Note: the PDK is modified. The flow below ran on ASAP7 with modified .lib files, in which the cells' delays, pin capacitances and power were randomly rescaled. The results are therefore not those of the original ASAP7. The other PDK files (.lef, .gds, wire RC) are unchanged.

## src/rtl/cpu_pattern_history_table.sv

```systemverilog
`default_nettype none
// ============================================================================
// Module      : cpu_pattern_history_table
// Description : Gshare branch-direction predictor for the fetch stage.
//               A table of 2^HIST_WIDTH 2-bit saturating counters is indexed
//               by the fetch PC XOR a speculative global history register
//               (GHR). The prediction qualifies a branch target buffer hit.
//               Execute-stage updates train the counters and, on a
//               mispredict, repair the GHR from the returned snapshot.
// Revision    : 1.0 - initial release
// ----------------------------------------------------------------------------
// Ports:
//   clk               in  : clock, rising edge
//   rst               in  : synchronous, active-high reset
//   predict_addr      in  : fetch PC (bits [1:0] ignored)
//   predict_valid     in  : prediction consumed this cycle, GHR advances
//   predict_taken     out : predicted direction (combinational)
//   predict_ghr       out : GHR snapshot used for this prediction
//   update            in  : resolved conditional branch presented
//   update_addr       in  : PC of the resolved branch
//   update_ghr        in  : snapshot returned when that branch was predicted
//   update_taken      in  : actual outcome
//   update_mispredict in  : direction was mispredicted (qualified by update)
// ============================================================================
module cpu_pattern_history_table #(
  parameter int XLEN       = 32,
  parameter int HIST_WIDTH = 8
) (
  input  logic                  clk,
  input  logic                  rst,
  input  logic [XLEN-1:0]       predict_addr,
  input  logic                  predict_valid,
  output logic                  predict_taken,
  output logic [HIST_WIDTH-1:0] predict_ghr,
  input  logic                  update,
  input  logic [XLEN-1:0]       update_addr,
  input  logic [HIST_WIDTH-1:0] update_ghr,
  input  logic                  update_taken,
  input  logic                  update_mispredict
);

  localparam int         ENTRIES   = 1 << HIST_WIDTH;
  localparam logic [1:0] C_CTR_RST = 2'b01;  // weakly not-taken
  localparam logic [1:0] C_CTR_MAX = 2'b11;
  localparam logic [1:0] C_CTR_MIN = 2'b00;

  logic [1:0]            r_ctr [ENTRIES];
  logic [HIST_WIDTH-1:0] r_ghr;

  logic [HIST_WIDTH-1:0] w_pred_idx;
  logic [HIST_WIDTH-1:0] w_upd_idx;
  logic [1:0]            w_upd_ctr;
  logic [1:0]            w_upd_ctr_next;

  // Only the word-index bits of each PC take part in the hash; the rest are
  // collected here so the intentionally ignored bits are visible in one place.
  logic w_unused_addr_bits;
  assign w_unused_addr_bits = ^{predict_addr[XLEN-1:HIST_WIDTH+2], predict_addr[1:0],
                                update_addr[XLEN-1:HIST_WIDTH+2], update_addr[1:0]};

  assign w_pred_idx = predict_addr[HIST_WIDTH+1:2] ^ r_ghr;
  assign w_upd_idx  = update_addr[HIST_WIDTH+1:2] ^ update_ghr;

  // Read side sees the registered table, so a same-cycle update to the same
  // entry is only visible from the next cycle.
  assign predict_taken = r_ctr[w_pred_idx][1];
  assign predict_ghr   = r_ghr;

  assign w_upd_ctr = r_ctr[w_upd_idx];

  always_comb begin
    w_upd_ctr_next = w_upd_ctr;
    if (update_taken) begin
      if (w_upd_ctr != C_CTR_MAX) w_upd_ctr_next = w_upd_ctr + 2'd1;
    end else begin
      if (w_upd_ctr != C_CTR_MIN) w_upd_ctr_next = w_upd_ctr - 2'd1;
    end
  end

  // Counter table
  always_ff @(posedge clk) begin
    if (rst) begin
      for (int i = 0; i < ENTRIES; i++) begin
        r_ctr[i] <= C_CTR_RST;
      end
    end else if (update) begin
      r_ctr[w_upd_idx] <= w_upd_ctr_next;
    end
  end

  // Global history: a mispredict repair overrides the speculative shift of a
  // prediction made in the same cycle, since that prediction is on the
  // wrong path.
  always_ff @(posedge clk) begin
    if (rst) begin
      r_ghr <= '0;
    end else if (update && update_mispredict) begin
      r_ghr <= {update_ghr[HIST_WIDTH-2:0], update_taken};
    end else if (predict_valid) begin
      r_ghr <= {r_ghr[HIST_WIDTH-2:0], predict_taken};
    end
  end

endmodule
`default_nettype wire

```

## config.mk

```make
export PLATFORM = asap7
export DESIGN_NAME = cpu_pattern_history_table
export DESIGN_NICKNAME = d
export VERILOG_FILES = /design/src/rtl/cpu_pattern_history_table.sv
export SDC_FILE = /design/constraint.sdc
export NUM_CORES = 1
export LEC_CHECK = 0
export ABC_AREA = 1
export BC_NLDM_LIB_FILES = /design/modified/asap7sc7p5t_AO_RVT_FF_nldm_211120.lib /design/modified/asap7sc7p5t_INVBUF_RVT_FF_nldm_220122.lib /design/modified/asap7sc7p5t_OA_RVT_FF_nldm_211120.lib /design/modified/asap7sc7p5t_SIMPLE_RVT_FF_nldm_211120.lib /design/modified/asap7sc7p5t_SEQ_RVT_FF_nldm_220123.lib
export BUFFER_PORTS_ARGS = -buffer_cell BUFx2_ASAP7_75t_R
export CORE_UTILIZATION = 48
export CORNER = BC
export DETAILED_ROUTE_END_ITERATION = 8
export PLACE_DENSITY_LB_ADDON = 0.1
export SETUP_SLACK_MARGIN = 20.0
export SYNTH_ARGS = -nofsm -noshare
export SYNTH_HDL_FRONTEND = slang
export SYNTH_SLANG_ARGS = --single-unit
```

## constraint.sdc

```tcl
# times in ps, capacitances in fF
create_clock -name clk -period 265 [get_ports clk]
set_clock_uncertainty 5 [all_clocks]
set_input_delay 26.5 -clock clk [delete_from_list [all_inputs] [get_ports clk]]
set_output_delay 26.5 -clock clk [all_outputs]
set_load 5 [all_outputs]
```

## asap7_excerpts/config.mk

```make
# From asap7/config.mk (excerpt)
# The design's config.mk overrides what is set with ?=.
export DONT_USE_CELLS          = *x1p*_ASAP7* *xp*_ASAP7*
export DONT_USE_CELLS          += SDF* ICG*
export IO_PLACER_H             ?= M4
export IO_PLACER_V             ?= M5
export PLACE_DENSITY ?= 0.60
export MIN_ROUTING_LAYER       ?= M2
export MIN_CLK_ROUTING_LAYER   ?= M4
export MAX_ROUTING_LAYER       ?= M7
```

## asap7_excerpts/tech.lef

```lef
# From asap7/lef/asap7_tech_1x_201209.lef (excerpt)
LAYER M1
  TYPE ROUTING ;
  DIRECTION VERTICAL ;
  PITCH 0.036 ;
  WIDTH 0.018 ;
END M1
LAYER M2
  TYPE ROUTING ;
  DIRECTION HORIZONTAL ;
  WIDTH 0.018 ;
  PITCH 0.045 0.036 ;
END M2
LAYER M3
  TYPE ROUTING ;
  DIRECTION VERTICAL ;
  PITCH 0.036 ;
  WIDTH 0.018 ;
END M3
LAYER M4
  TYPE ROUTING ;
  DIRECTION HORIZONTAL ;
  PITCH 0.048 ;
  WIDTH 0.024 ;
END M4
LAYER M5
  TYPE ROUTING ;
  DIRECTION VERTICAL ;
  PITCH 0.048 ;
  WIDTH 0.024 ;
END M5
LAYER M6
  TYPE ROUTING ;
  DIRECTION HORIZONTAL ;
  PITCH 0.064 ;
  WIDTH 0.032 ;
END M6
LAYER M7
  TYPE ROUTING ;
  DIRECTION VERTICAL ;
  PITCH 0.064 ;
  WIDTH 0.032 ;
  TYPE ROUTING ;
  DIRECTION VERTICAL ;
END M7
# From asap7/lef/asap7sc7p5t_28_R_1x_220121a.lef (excerpt)
SITE asap7sc7p5t
  CLASS CORE ;
  SIZE 0.054 BY 0.270 ;
END asap7sc7p5t
```

## asap7_excerpts/setRC.tcl

```tcl
# From asap7/setRC.tcl (excerpt)
# kohm/um and fF/um, for estimates until the routed wires are extracted.
set_layer_rc -layer M2 -resistance 4.62311E-02 -capacitance 1.84542E-01
set_layer_rc -layer M3 -resistance 3.63251E-02 -capacitance 1.53955E-01
set_layer_rc -layer M4 -resistance 2.03083E-02 -capacitance 1.89434E-01
set_layer_rc -layer M5 -resistance 1.93005E-02 -capacitance 1.71593E-01
set_layer_rc -layer M6 -resistance 1.18619E-02 -capacitance 1.76146E-01
set_layer_rc -layer M7 -resistance 1.25311E-02 -capacitance 1.47030E-01
set_wire_rc -signal -resistance 3.23151E-02 -capacitance 1.73323E-01
set_wire_rc -clock -resistance 5.13971E-02 -capacitance 1.44549E-01
```

## asap7_excerpts/modified/cells.lib

```liberty
/* modified .lib (not the original values) */
/* An excerpt, not the whole library; the values are the modified ones that the flow read. Cells:
   for some kinds of gate, the type with the most total area after synthesis of run 1. It also
   covers part of the worst setup path after synthesis of run 1. Some of that path's arcs have their
   delay table, with only the index points near the path's slews and loads. Further tables are
   examples, with their first few index points only. All files have the units and conditions of the
   first. Everything else is left out. */
/* /design/modified/asap7sc7p5t_AO_RVT_FF_nldm_211120.lib (modified) */
library (asap7sc7p5t_AO_RVT_FF_nldm_211120) {
  delay_model : table_lookup;
  capacitive_load_unit (1,ff);
  leakage_power_unit : "1pW";
  time_unit : "1ps";
  voltage_unit : "1V";
  nom_voltage : 0.77;
  lu_table_template (delay_template_7x7_x1) {
    variable_1 : input_net_transition;
    variable_2 : total_output_net_capacitance;
  }
  power_lut_template (power_template_7x7_x1) {
    variable_1 : input_transition_time;
    variable_2 : total_output_net_capacitance;
  }
  cell (AO21x1_ASAP7_75t_R) {
    area : 0.08748;
    pin (Y) {
      direction : output;
      function : "(A1 * A2) + (B)";
      timing () {
        related_pin : "A2";
        timing_sense : positive_unate;
        timing_type : combinational;
        cell_fall (delay_template_7x7_x1) {
          index_1 ("5, 10, 20");
          index_2 ("0.72, 1.44");
          values ( \
            "10.2756, 11.9252", \
            "11.32, 12.9634", \
            "13.2931, 14.9595" \
          );
        }
      }
    }
    pin (A1) {
      direction : input;
      capacitance : 0.502206;
    }
    pin (A2) {
      direction : input;
      capacitance : 0.51368;
    }
    pin (B) {
      direction : input;
      capacitance : 0.513915;
    }
  }
  cell (AOI21x1_ASAP7_75t_R) {
    area : 0.11664;
    leakage_power () {
      value : 50.0914;
    }
    pin (Y) {
      direction : output;
      function : "(!A1 * !B) + (!A2 * !B)";
      timing () {
        related_pin : "A2";
        timing_sense : negative_unate;
        timing_type : combinational;
        cell_rise (delay_template_7x7_x1) {
          index_1 ("5, 10");
          index_2 ("0.72, 1.44, 2.88");
          values ( \
            "5.75772, 7.17283, 9.98572", \
            "6.66935, 8.10373, 10.9142" \
          );
        }
      }
      internal_power () {
        related_pin : "B";
        when : "(!A1 * !A2)";
        rise_power (power_template_7x7_x1) {
          index_1 ("5, 10, 20");
          index_2 ("0.36, 0.72");
          values ( \
            "0.318304, 0.32299", \
            "0.312947, 0.315547", \
            "0.317107, 0.318037" \
          );
        }
      }
    }
    pin (A1) {
      direction : input;
      capacitance : 1.00423;
    }
    pin (A2) {
      direction : input;
      capacitance : 0.882714;
    }
    pin (B) {
      direction : input;
      capacitance : 1.00571;
    }
  }
}
/* /design/modified/asap7sc7p5t_INVBUF_RVT_FF_nldm_220122.lib (modified) */
library (asap7sc7p5t_INVBUF_RVT_FF_nldm_211120) {
  lu_table_template (delay_template_7x7_x1) {
    variable_1 : input_net_transition;
    variable_2 : total_output_net_capacitance;
  }
  cell (BUFx2_ASAP7_75t_R) {
    area : 0.0729;
    leakage_power () {
      value : 75.6714;
    }
    pin (Y) {
      direction : output;
      function : "A";
      timing () {
        related_pin : "A";
        timing_sense : positive_unate;
        timing_type : combinational;
        cell_rise (delay_template_7x7_x1) {
          index_1 ("10, 20");
          index_2 ("5.76, 11.52");
          values ( \
            "13.0949, 17.9828", \
            "14.8008, 19.6881" \
          );
        }
      }
    }
    pin (A) {
      direction : input;
      capacitance : 0.577042;
    }
  }
  cell (INVx1_ASAP7_75t_R) {
    area : 0.04374;
    leakage_power () {
      value : 24.4622;
    }
    pin (Y) {
      direction : output;
      function : "!A";
      timing () {
        related_pin : "A";
        timing_sense : negative_unate;
        timing_type : combinational;
        cell_rise (delay_template_7x7_x1) {
          index_1 ("5, 10, 20");
          index_2 ("0.72, 1.44, 2.88");
          values ( \
            "3.91253, 5.40021, 8.31334", \
            "5.02593, 6.66703, 9.56703", \
            "6.60162, 8.7815, 12.2165" \
          );
        }
      }
    }
    pin (A) {
      direction : input;
      capacitance : 0.642693;
    }
  }
}
/* /design/modified/asap7sc7p5t_OA_RVT_FF_nldm_211120.lib (modified) */
library (asap7sc7p5t_OA_RVT_FF_nldm_211120) {
  lu_table_template (delay_template_7x7_x1) {
    variable_1 : input_net_transition;
    variable_2 : total_output_net_capacitance;
  }
  cell (OA21x2_ASAP7_75t_R) {
    area : 0.10206;
    leakage_power () {
      value : 71.0358;
    }
    pin (Y) {
      direction : output;
      function : "(A1 * B) + (A2 * B)";
      timing () {
        related_pin : "A1";
        timing_sense : positive_unate;
        timing_type : combinational;
        cell_rise (delay_template_7x7_x1) {
          index_1 ("5, 10");
          index_2 ("1.44, 2.88, 5.76");
          values ( \
            "16.8847, 19.6166, 24.2962", \
            "18.4624, 21.195, 25.8709" \
          );
        }
      }
    }
    pin (A1) {
      direction : input;
      capacitance : 0.686376;
    }
    pin (A2) {
      direction : input;
      capacitance : 0.719824;
    }
    pin (B) {
      direction : input;
      capacitance : 0.706316;
    }
  }
}
/* /design/modified/asap7sc7p5t_SIMPLE_RVT_FF_nldm_211120.lib (modified) */
library (asap7sc7p5t_SIMPLE_RVT_FF_nldm_250407) {
  lu_table_template (delay_template_7x7) {
    variable_1 : input_net_transition;
    variable_2 : total_output_net_capacitance;
  }
  power_lut_template (power_template_7x7) {
    variable_1 : input_transition_time;
    variable_2 : total_output_net_capacitance;
  }
  cell (AND3x1_ASAP7_75t_R) {
    area : 0.08748;
    cell_leakage_power : 46.4273;
    leakage_power () {
      value : 46.4273;
    }
    pin (Y) {
      direction : output;
      function : "(A * B * C)";
      timing () {
        related_pin : "A";
        timing_sense : positive_unate;
        timing_type : combinational;
        cell_rise (delay_template_7x7) {
          index_1 ("5, 10, 20");
          index_2 ("0.72, 1.44, 2.88");
          values ( \
            "15.7137, 18.2676, 22.6285", \
            "16.9664, 19.5061, 23.8603", \
            "19.4497, 22.0027, 26.3705" \
          );
        }
      }
    }
    pin (A) {
      direction : input;
      capacitance : 0.757854;
    }
    pin (B) {
      direction : input;
      capacitance : 0.710439;
    }
    pin (C) {
      direction : input;
      capacitance : 0.748684;
    }
  }
  cell (NAND2x1_ASAP7_75t_R) {
    area : 0.08748;
    cell_leakage_power : 37.2416;
    leakage_power () {
      value : 37.2416;
    }
    pin (Y) {
      direction : output;
      function : "(!A) + (!B)";
      timing () {
        related_pin : "A";
        timing_sense : negative_unate;
        timing_type : combinational;
        cell_rise (delay_template_7x7) {
          index_1 ("10, 20");
          index_2 ("1.44, 2.88, 5.76");
          values ( \
            "10.2674, 13.7941, 20.7007", \
            "13.2218, 16.8876, 23.8067" \
          );
        }
      }
      internal_power () {
        related_pin : "B";
        rise_power (power_template_7x7) {
          index_1 ("5, 10, 20");
          index_2 ("0.72, 1.44, 2.88");
          values ( \
            "0.196834, 0.215203, 0.232011", \
            "0.179524, 0.195461, 0.213999", \
            "0.173405, 0.182939, 0.19573" \
          );
        }
      }
    }
    pin (A) {
      direction : input;
      capacitance : 0.830815;
    }
    pin (B) {
      direction : input;
      capacitance : 0.832023;
    }
  }
  cell (NOR2x1_ASAP7_75t_R) {
    area : 0.08748;
    cell_leakage_power : 44.038;
    leakage_power () {
      value : 44.038;
    }
    pin (Y) {
      direction : output;
      function : "(!A * !B)";
      timing () {
        related_pin : "B";
        timing_sense : negative_unate;
        timing_type : combinational;
        cell_fall (delay_template_7x7) {
          index_1 ("5, 10, 20");
          index_2 ("0.72, 1.44, 2.88");
          values ( \
            "4.1505, 5.46335, 7.96392", \
            "5.10749, 6.53207, 9.05702", \
            "6.34341, 8.22708, 11.2394" \
          );
        }
      }
    }
    pin (A) {
      direction : input;
      capacitance : 1.13302;
    }
    pin (B) {
      direction : input;
      capacitance : 1.14836;
    }
  }
  cell (OR2x2_ASAP7_75t_R) {
    area : 0.08748;
    cell_leakage_power : 71.5553;
    leakage_power () {
      value : 71.5553;
    }
    pin (Y) {
      direction : output;
      function : "(A) + (B)";
      timing () {
        related_pin : "A";
        timing_sense : positive_unate;
        timing_type : combinational;
        cell_rise (delay_template_7x7) {
          index_1 ("5, 10");
          index_2 ("1.44, 2.88");
          values ( \
            "14.7122, 17.1382", \
            "16.3197, 18.7394" \
          );
        }
      }
    }
    pin (A) {
      direction : input;
      capacitance : 0.551154;
    }
    pin (B) {
      direction : input;
      capacitance : 0.54916;
    }
  }
  cell (XOR2x2_ASAP7_75t_R) {
    area : 0.16038;
    cell_leakage_power : 146.68;
    leakage_power () {
      value : 146.68;
    }
    pin (Y) {
      direction : output;
      function : "(A * !B) + (!A * B)";
      timing () {
        related_pin : "A";
        timing_sense : non_unate;
        timing_type : combinational;
        cell_rise (delay_template_7x7) {
          index_1 ("10, 20, 40, 80");
          index_2 ("2.88, 5.76");
          values ( \
            "16.0038, 18.5968", \
            "17.509, 20.1036", \
            "19.7206, 22.3085", \
            "22.9863, 25.5746" \
          );
        }
      }
    }
    pin (A) {
      direction : input;
      capacitance : 1.04562;
    }
    pin (B) {
      direction : input;
      capacitance : 1.13583;
    }
  }
}
/* /design/modified/asap7sc7p5t_SEQ_RVT_FF_nldm_220123.lib (modified) */
library (asap7sc7p5t_SEQ_RVT_FF_nldm_220123) {
  lu_table_template (delay_template_7x7) {
    variable_1 : input_net_transition;
    variable_2 : total_output_net_capacitance;
  }
  power_lut_template (passive_power_template_7x1) {
    variable_1 : input_transition_time;
  }
  cell (DFFHQNx1_ASAP7_75t_R) {
    area : 0.2916;
    leakage_power () {
      value : 102.475;
    }
    pin (QN) {
      direction : output;
      function : "IQN";
      timing () {
        related_pin : "CLK";
        timing_sense : non_unate;
        timing_type : rising_edge;
        cell_rise (delay_template_7x7) {
          index_1 ("5, 10");
          index_2 ("1.44, 2.88, 5.76");
          values ( \
            "39.6822, 45.5102, 55.265", \
            "41.3227, 47.1573, 56.934" \
          );
        }
      }
    }
    pin (CLK) {
      direction : input;
      capacitance : 0.422828;
      internal_power () {
        when : "(!D * !QN)";
        fall_power (passive_power_template_7x1) {
          index_1 ("5, 10, 20");
          values ( \
            "0.605849, 0.600958, 0.596606" \
          );
        }
      }
    }
    pin (D) {
      direction : input;
      capacitance : 0.503293;
    }
    ff (IQN,IQNN) {
      clocked_on : "CLK";
      next_state : "!D";
    }
  }
}
```

The following results are with the modified .lib, not the original.
---- Word-level counts from Yosys, hierarchy flattened ----
Memories as Yosys holds them, arrays and structs flattened.
Cells that the tools add are included.
cells by class
  add/sub/neg operators ................... 2
  equal/unequal tests ..................... 1
  muxes and demuxes ....................... 13
  bitwise logic cells ..................... 2
  reduce and logical (&&, ||, !) cells .... 4
operators by type and width
  operator               count
  $mux W8                3
  $xor A8 B8 Y8          2
  $mux W2                4
  $mux W1                6
  $reduce_bool A2 Y1     2
  $add A2 B1 Y2 const B  1
  $ne A2 B2 Y1 const B   1
  $reduce_or A2 Y1       1
  $sub A2 B1 Y2 const B  1
  $logic_and A1 B1 Y1    1
word-level totals
  flip-flop bits (word level) ............. 8
  bits in writable memories ............... 512
  input port bits ......................... 78
  output and inout port bits .............. 9
  word-level logic and storage cells ...... 24
  memories kept ........................... 1
memory list
  memory  words  bits a word  read ports  clocked after Yosys merged registers in  wr ports  RTL line  text
  r_ctr   256    2            2           0                                        256       47        logic [1:0] r_ctr [ENTRIES];

---- Longest topological paths before layout ----
Gate-level depths: netlist of run 1.
An unclocked memory read counts as a cell.
  depth in word-level cells ............... 6
  depth in mapped cells ................... 20
  depth with buffers taken out ............ 16

---- Worst setup path before layout of run 1 ----
OpenSTA, ideal clock, no wires.
  path type ............................... register to output
  start ................................... register r_ghr[0], in the netlist predict_ghr[0]
  end ..................................... output port predict_taken
  arrival time ............................ 187.3 ps
  required time ........................... 233.5 ps
  setup slack ............................. 46.2 ps
  cell stages (with the launch flop) ...... 14
  path buffers ............................ 2
  cells stage by stage .................... DFFHQNx1 > XOR2x2 > BUFx2 > BUFx2 > NAND2x1 > AO21x1 > AO21x1 > NAND3x1 > NAND2x1 > AOI21x1 > NOR2x1 > AOI21x1 > NAND2x1 > NAND2x1
on the way
  word-level cells in the longest chain between the ends .. 2
ends and longest elaborated chain
  item                    RTL line  text
  start, declared         48        logic [HIST_WIDTH-1:0] r_ghr;
  start signal, assigned  98        r_ghr <= {update_ghr[HIST_WIDTH-2:0], update_taken};
  start signal, assigned  100       r_ghr <= {r_ghr[HIST_WIDTH-2:0], predict_taken};
  $xor A8 B8 Y8           61        assign w_pred_idx = predict_addr[HIST_WIDTH+1:2] ^ r_ghr;
  $mem_v2 Z256 W2         n/a
  end, declared           33        output logic predict_taken,
Every way passes these cells.

---- Worst setup path in the final report of run 1 ----
Ends and elaborated chain as after synthesis.

---- Use of the excerpt's cells after synthesis of run 1 ----
instances and area
  library cell                   count  area (µm²)
  DFFHQNx1                       520    151.632
  AOI21x1                        825    96.228
  NAND2x1                        694    60.711
  AND3x1                         533    46.627
  INVx1                          964    42.165
  NOR2x1                         370    32.368
  BUFx2                          192    13.997
  AO21x1                         96     8.398
  OA21x2                         24     2.449
  XOR2x2                         13     2.085
  OR2x2                          1      0.087
  types not in the excerpt (16)  641    58.684
  all cells                      4873   515.432

---- Worst setup path after synthesis of run 1, arc by arc ----
OpenSTA, ideal clock, no wires.
launch
  path type ............................... register to output
  clock arrival at the launching flip-flop .. 0.0 ps
arcs
  library cell  timing arc  edges       slew at the input (ps)  fanout  load (fF)  arc delay (ps)  output arrival (ps)
  DFFHQNx1      CLK->QN     rise->rise  0.0                     4       3.83       47.1            47.1
  XOR2x2        A->Y        rise->rise  33.4                    9       5.19       21.1            68.2
  BUFx2         A->Y        rise->rise  11.7                    10      7.04       14.5            82.6
  BUFx2         A->Y        rise->rise  15.0                    10      8.31       16.1            98.7
  NAND2x1       B->Y        rise->fall  17.3                    1       0.51       5.9             104.6
  AO21x1        A2->Y       fall->fall  7.2                     1       0.50       10.2            114.8
  AO21x1        A1->Y       fall->fall  4.7                     1       1.03       11.5            126.3
  NAND3x1       B->Y        fall->rise  6.6                     1       0.83       9.1             135.4
  NAND2x1       B->Y        rise->fall  15.0                    1       0.88       6.6             142.0
  AOI21x1       A2->Y       fall->rise  8.3                     1       1.15       7.2             149.2
  NOR2x1        B->Y        rise->fall  9.8                     1       0.88       5.4             154.6
  AOI21x1       A2->Y       fall->rise  7.0                     1       0.83       6.3             161.0
  NAND2x1       B->Y        rise->fall  8.1                     2       1.81       7.4             168.4
  NAND2x1       A->Y        fall->rise  10.2                    1       5.00       19.0            187.3
end of the path
  arrival time ............................ 187.3 ps
  required time ........................... 233.5 ps
  setup slack ............................. 46.2 ps

The following results are with the modified .lib, not the original.
==> results of run 1 <==
[Yosys cell counts (13+ instances only)]
| cell | number | area [um2] |
|---|---|---|
| INVx1 | 964 | 42.2 |
| AOI21x1 | 825 | 96.2 |
| NAND2x1 | 694 | 60.7 |
| AND3x1 | 533 | 46.6 |
| DFFHQNx1 | 520 | 152 |
| NOR2x1 | 370 | 32.4 |
| INVx2 | 244 | 14.2 |
| BUFx2 | 192 | 14.0 |
| AND2x2 | 185 | 16.2 |
| AO21x1 | 96 | 8.40 |
| AO22x1 | 70 | 9.19 |
| BUFx6f | 54 | 7.87 |
| BUFx3 | 29 | 2.54 |
| OA21x2 | 24 | 2.45 |
| AOI22x1 | 16 | 2.33 |
| NAND3x1 | 15 | 2.41 |
| XOR2x2 | 13 | 2.08 |
[cell type report]
type | count | share of cell area, %
Sequential cell | 520 | 27.7
Multi-Input combinational cell | 2866 | 51.8
Tap cell | 303 | 1.62
Clock buffer | 38 | 1.89
Inverter | 1208 | 10.3
Clock inverter | 12 | 0.147
Timing Repair Buffer | 332 | 6.45
[stage by stage]
step                TNS [ps]  total power [W]
floorplan                  0          0.00386
global placement           0          0.00422
detailed placement         0          0.00422
CTS                    -28.1          0.00639
global route           -43.3          0.00655
finish                 -32.8          0.00640
[metal layers]
metal / wire length [um] / vias up / GRT usage [%]
M1: - / 15014 / -
M4: 1400 / 126 / 1.98
M6: 0 / 0 / 0
M5: 194 / 2 / 1.30
M7: 0 / - / 0
M3: 6810 / 2025 / 28.5
M2: 5510 / 21720 / 34.4
[worst max-delay path by stage]
stage	start	end	depth (start not counted)
after floorplan	predict_ghr[0]	predict_taken	13
after global placement	update_ghr[1]	r_ctr[121][0]	18
after detailed placement	update_ghr[1]	r_ctr[121][0]	18
after CTS	predict_ghr[0]	predict_taken	17
after global routing	predict_ghr[0]	predict_taken	17
final	predict_ghr[0]	predict_taken	17
[what timing repair did]
| item | 4_1_cts | 5_1_grt |
|---|---|---|
| hold buffers | 19 | 0 |
| setup buffers | 18 | 12 |
| endpoints found under the setup margin | 1 | 2 |
| hold endpoints to repair | 8 | 0 |
| gates resized for setup | 32 | 19 |
| pin swaps | 21 | 24 |
| gates cloned | 1 | 1 |
[kinds of logic (layout without fill, tap and decap cells)]
group                     after synthesis  in the layout  synth area share, %
buffers and inverters                1487           1590                 15.8
AOI/OAI and AO/OA                    1045           1045                 23.4
and+or+nand+nor                      1802           1802                 30.8
xor gates and xnor gates               19             19                0.591
DFF                                   520            520                 29.4
[registers in the layout, summed over array words and instances (netlist names)]
signal	cells
predict_ghr	8
r_ctr	512
[worst min-delay path, stage by stage]
cell and delay (ps):
BUFx2 9, AO21x1 13, AO21x1 9, AND2x2 13
[power by group]
group	switching, W	internal [W]
Clock	0.000999	0.00114
Combinational	0.00121	0.000558
Sequential	0.00000565	0.00248
==> results.md, run 1 <==
- Flop-to-flop setup slack: 28 ps
- Status: complete, but fails checks
- Non-filler instance count after layout: 5279
- Count of final hold-check violations: 0
- Buf+Inv Stages, Crit Path: 7
- Place WS: about 1.5 ps
- Async SR Flop Fraction: 0%
- Avg Cell Area, Syn: around 0.11 um2
- Crit-path cells: BUFx3 > XOR2x2 > BUFx6f > BUFx12f > BUFx12f > NAND2x2 > AND3x1 > INVx1 > AO21x1 > AOI21x1 > NAND2x1 > AOI21x1 > INVx1 > NAND2x1 > NAND2x2 > NAND2x1 > BUFx3
- CTS sink cnt: 520
- Commonest non-fill, non-tap cell in the layout: INVx1
- #FFs+latches synth: 520
- Hold Crit Class: in2reg
- Vertical die dimension: between 30 and 40 um
- Vias in the first global route: around 33000
- Number of port buffers: 38
- Detailed-route DRC error count: 0
- Row cnt: between 100 and 150
- Static leakage: 266 nW
- WHS: 3.51 ps
- Hold Startpoint: update_ghr[4]
- Critical path's largest stage delay: 40 ps
- Clock H-tree levels: 1
- Die area: 1210 um2
- Vias per std cell: 7.37
- WS Path Type: reg2out
- Ratio of cells with drive above 1 in the final layout: 17.6%
- All-Layer GR Usage: 13.7%
- Max FO, Critical Path: 9
- Pwr Density: 11700 nW/um2
- Core Region: 1070 um2
- Reg2reg end: predict_ghr[0]
- Max-slew violation count: about 100
- Max Freq: 3.36 GHz
- DRT Pass-1 Iters: 4
- Unrepaired setup endpoints after global routing: yes
- Average wire per standard cell: about 2.6 um
- Routed vias: 38887
- Hold Path End: predict_ghr[5]
- Most frequent CP cell: NAND2x1
- Tmin final: 298 ps
- Placement Cell Area: 528 um2
- Crit-path leading delay family: buffers and inverters
- # setup viols final: 1
- Synth cell types: 27
- TritonCTS clock tree: built
- Global route overflow: 0
- Clk root buf: BUFx8
- RePlAce Congestion: 0.592
- Reg2reg path depth: 18
- Dominant synthesized flop cell: DFFHQNx1
- Die Wd: about 35 um
- DP HPWL: 9570 um
- CP max-delay cell: DFFHQNx1
- Syn nets: about 5000
- Post-synthesis cell area: 515 um2
- # IOs: 87
- CTS Buf Count: 28
- Crit end category: output port
- Worst EP arrival: 266 ps
- Startpoint Class: flop
- Global-route wire length before repair: 20000 um
- Final setup margin: -32.8 ps
- 1st-iter DRT viols: 545
- Layout Nets: slightly above 5000
- WL final: between 10000 and 15000 um
- CTS max path bufs: 3
- Rel. slew slack: -18.6%
- Sequential-to-total area share from yosys stat: 29.4%
- Worst skew pair latency: between 50 and 60 ps
- Most frequent cells in the layout: INVx1, AOI21x1, NAND2x1, AND3x1, DFFHQNx1
- Final Util: 51.1%
- Multi-input combinational cell area: 283 um2
- VDD IR max: 10500 uV
- Post-route ant nets: 0
- Max-cap violation count: 0
- Ant. Diodes: 0
- WHS Path Cells: 4
- Worst Max-Slew Pin Slew: about 380 ps
- Post-layout instance area: 547 um2
- RR Startpoint: predict_ghr[0]
- Fillers: 6230
- Area growth syn-to-layout: 6.08%
- Largest net degree at the start of global routing: around 130
- Clock-pin slew on the worst setup and hold paths: 14 ps
- Ys Warns: 1
- WP data required: 234 ps
- Cells after DPL: 5178
- Starting Density: 48.2%
- Failing checks: slew limit, setup timing
- Register area: 152 um2
- Final Cycle Share: 112%
- Post-Syn Instances: 4873
(Power assumes the default switching activity.)
==> run 2: changes to the inputs <==
--- a/config.mk
+++ b/config.mk
@@ -8,7 +8,7 @@
 export ABC_AREA = 1
 export BC_NLDM_LIB_FILES = /design/modified/asap7sc7p5t_AO_RVT_FF_nldm_211120.lib /design/modified/asap7sc7p5t_INVBUF_RVT_FF_nldm_220122.lib /design/modified/asap7sc7p5t_OA_RVT_FF_nldm_211120.lib /design/modified/asap7sc7p5t_SIMPLE_RVT_FF_nldm_211120.lib /design/modified/asap7sc7p5t_SEQ_RVT_FF_nldm_220123.lib
 export BUFFER_PORTS_ARGS = -buffer_cell BUFx2_ASAP7_75t_R
-export CORE_UTILIZATION = 48
+export CORE_UTILIZATION = 35
 export CORNER = BC
 export DETAILED_ROUTE_END_ITERATION = 8
 export PLACE_DENSITY_LB_ADDON = 0.1
The following results are with the modified .lib, not the original.
==> run 2 against run 1 <==
Net effect: the flow finishes with violations (setup timing); worst hold slack gained 1.1 ps; global-route usage shrank 2.5 points; register-to-register slack is essentially flat; fmax shrank 1.9%; total power grew 5.3%; die area grew 35%; critical path depth shrank 1; clock-buffer cell count grew 5; cell count grew 2.1%; sequential cell count is the same; sequential share of layout area shrank 0.40 points.
==> results.md, run 2 (synthesis gave the netlist of run 1 again) <==
- Status: complete, but fails checks
- Failing checks: setup timing
- Startpoint Class: flop
- Largest net degree at the start of global routing: 108
- Routed vias: slightly below 40000
- Hold Crit Class: in2reg
- Pwr Density: 12100 nW/um2
- 1st-iter DRT viols: 404
- CTS Buf Count: 30
- WL final: 15400 um
- Vias per std cell: between 7 and 8
- RR Startpoint: predict_ghr[0]
- Core Region: 1460 um2
- Largest reg by FF count: r_ctr
- Crit-path cells: BUFx3 > XNOR2x2 > BUFx6f > BUFx12f > NAND2x1 > AOI21x1 > INVx1 > AO21x1 > NAND3x1 > NAND2x1 > AOI21x1 > NOR2x1 > AOI21x1 > NAND2x1 > NAND2x1 > BUFx3
- Post-route ant nets: 0
- Average wire per standard cell: 2.85 um
- TritonCTS clock tree: built
- WS Path Type: reg2out
- Hold Path End: predict_ghr[0]
- # setup viols final: 1
- Worst skew pair latency: 55 ps
- Rel. slew slack: 14.8%
- Hold Startpoint: predict_addr[9]
- Most frequent cells in the layout: INVx1, AOI21x1, NAND2x1, AND3x1, DFFHQNx1
- TNS Setup: -38.6 ps
- Max reg flops: 512
- Overall Power: 0.00674 W
- Number of port buffers: 38
- Layout Nets: approximately 5100
- Row cnt: 141
- DP HPWL: 10900 um
- Detailed-route DRC error count: 0
- Area growth syn-to-layout: 7.65%
- CP max-delay cell: DFFHQNx1
- Ant. Diodes: 0
- Vertical die dimension: slightly above 40 um
- Reg2reg end: predict_ghr[0]
- Worst EP arrival: 272 ps
- Flop-to-flop setup slack: 27 ps
- WHS Path Cells: 8
- Count of final hold-check violations: 0
- DRT Pass-1 Iters: 4
- Routed M4 length: 951 um
- Tmin final: between 300 and 400 ps
- Critical path's largest stage delay: 40 ps
- Clock-pin slew on the worst setup and hold paths: roughly 15 ps
- Starting Density: 35.3%
- RePlAce Congestion: between 0.5 and 0.6
- Crit end category: output port
- Clock H-tree levels: 1
- Vias in the first global route: 32977
- Die Wd: 40.4 um
- Fillers: ~7700
- Commonest non-fill, non-tap cell in the layout: INVx1
- CTS max path bufs: 3
- Static leakage: 271 nW
- Final Cycle Share: 115%
- Max FO, Critical Path: 16
- Worst Max-Slew Pin Slew: 273 ps
- WP data required: 234 ps
- CTS sink cnt: 520
- Ratio of cells with drive above 1 in the final layout: 18.5%
- Final Util: 38.0%
- Reg2reg path depth: 19
- Unrepaired setup endpoints after global routing: yes
- # IOs: 87
- Wire length on M2: 6700 um
- Max-slew violation count: 0
- Clk root buf: BUFx8
- DR WL M3: 7590 um
- Max-cap violation count: 0
- Global-route wire length before repair: 21700 um
- Max Freq: approximately 3.3 GHz
- Final setup margin: -38.6 ps
- All-Layer GR Usage: 11.2%
- Die area: 1630 um2
- Global route overflow: 0
- VDD IR max: ~6000 uV
- Most frequent CP cell: NAND2x1
-- run 2: cell count changes in the layout (fill, tap and decap cells not counted), moves of 4 or more --
| cell | change |
|---|---|
| BUFx2 | +12 |
| INVx3 | -4 |
| NAND2x2 | -5 |
| BUFx6f | +11 |
| BUFx3 | +38 |
| BUFx16f | +5 |
| NAND2x1 | +5 |
-- run 2: worst max-delay path by stage --
stage / startpoint / end / slack (ps) / depth (start not counted)
floorplan: predict_ghr[0] / predict_taken / 46 / 13
global route: predict_ghr[0] / predict_taken / -47 / 16
detailed placement: update_ghr[1] / r_ctr[40][0] / -12 / 19
finish: predict_ghr[0] / predict_taken / -39 / 16
CTS: predict_ghr[0] / predict_taken / -29 / 16
global placement: update_ghr[1] / r_ctr[34][0] / -12 / 19
-- run 2: repair_timing --
action                     CTS  global route
setup endpoints to repair    1             4
gates cloned                 1             0
hold endpoints to repair    18             0
pin swaps                   13            18
resized for setup           26             9
setup buffers               11            10
hold buffers                33             0
-- run 2: layout make-up --
type / instances / area, um2 / share of cell area (%)
inverters: 1208 / 56.5 / 10.2
clock buffers: 43 / 12.1 / 2.19
repair buffers: 391 / 40.4 / 7.28
well taps: 353 / 10.3 / 1.86
multi-input cells: 2866 / 283 / 51.0
clock inverters: 11 / 0.773 / 0.139
flip-flops and latches: 520 / 152 / 27.3
-- run 2: power by group --
part	internal, W	switching, W
logic	0.000595	0.00125
registers	0.00248	0.00000540
clock network	0.00135	0.00106
-- run 2: metal layers --
| layer | part of all wire (%) | track usage [%] |
|---|---|---|
| M2 | 44 | 28.2 |
| M3 | 49 | 23.4 |
| M4 | 6.2 | 1.39 |
| M5 | 0.95 | 0.900 |
| M6 | 0 | 0 |
| M7 | 0 | 0 |
-- run 2: stage by stage --
| stage | hold WS (ps) | instances | cell area [um2] | setup WS, ps |
|---|---|---|---|---|
| final | 4.56 | 5392 | 555 | -38.6 |
| after CTS | 2.91 | 5382 | 553 | -28.8 |
| after global routing | 2.20 | 5392 | 555 | -47.1 |
| after floorplan | 21.1 | 4873 | 515 | 46.2 |
| after detailed placement | 33.5 | 5283 | 536 | -12.4 |
| after global placement | 33.4 | 5283 | 536 | -12.4 |
-- run 2: worst max-delay path, delay by kind of cell, from the launching register on --
kind,cells,cell delay (ps)
XOR/XNOR,1,16
AND/OR/NAND/NOR,6,57
AO/OA/AOI/OAI,4,37
flip-flops,1,40
buffers and inverters,5,46
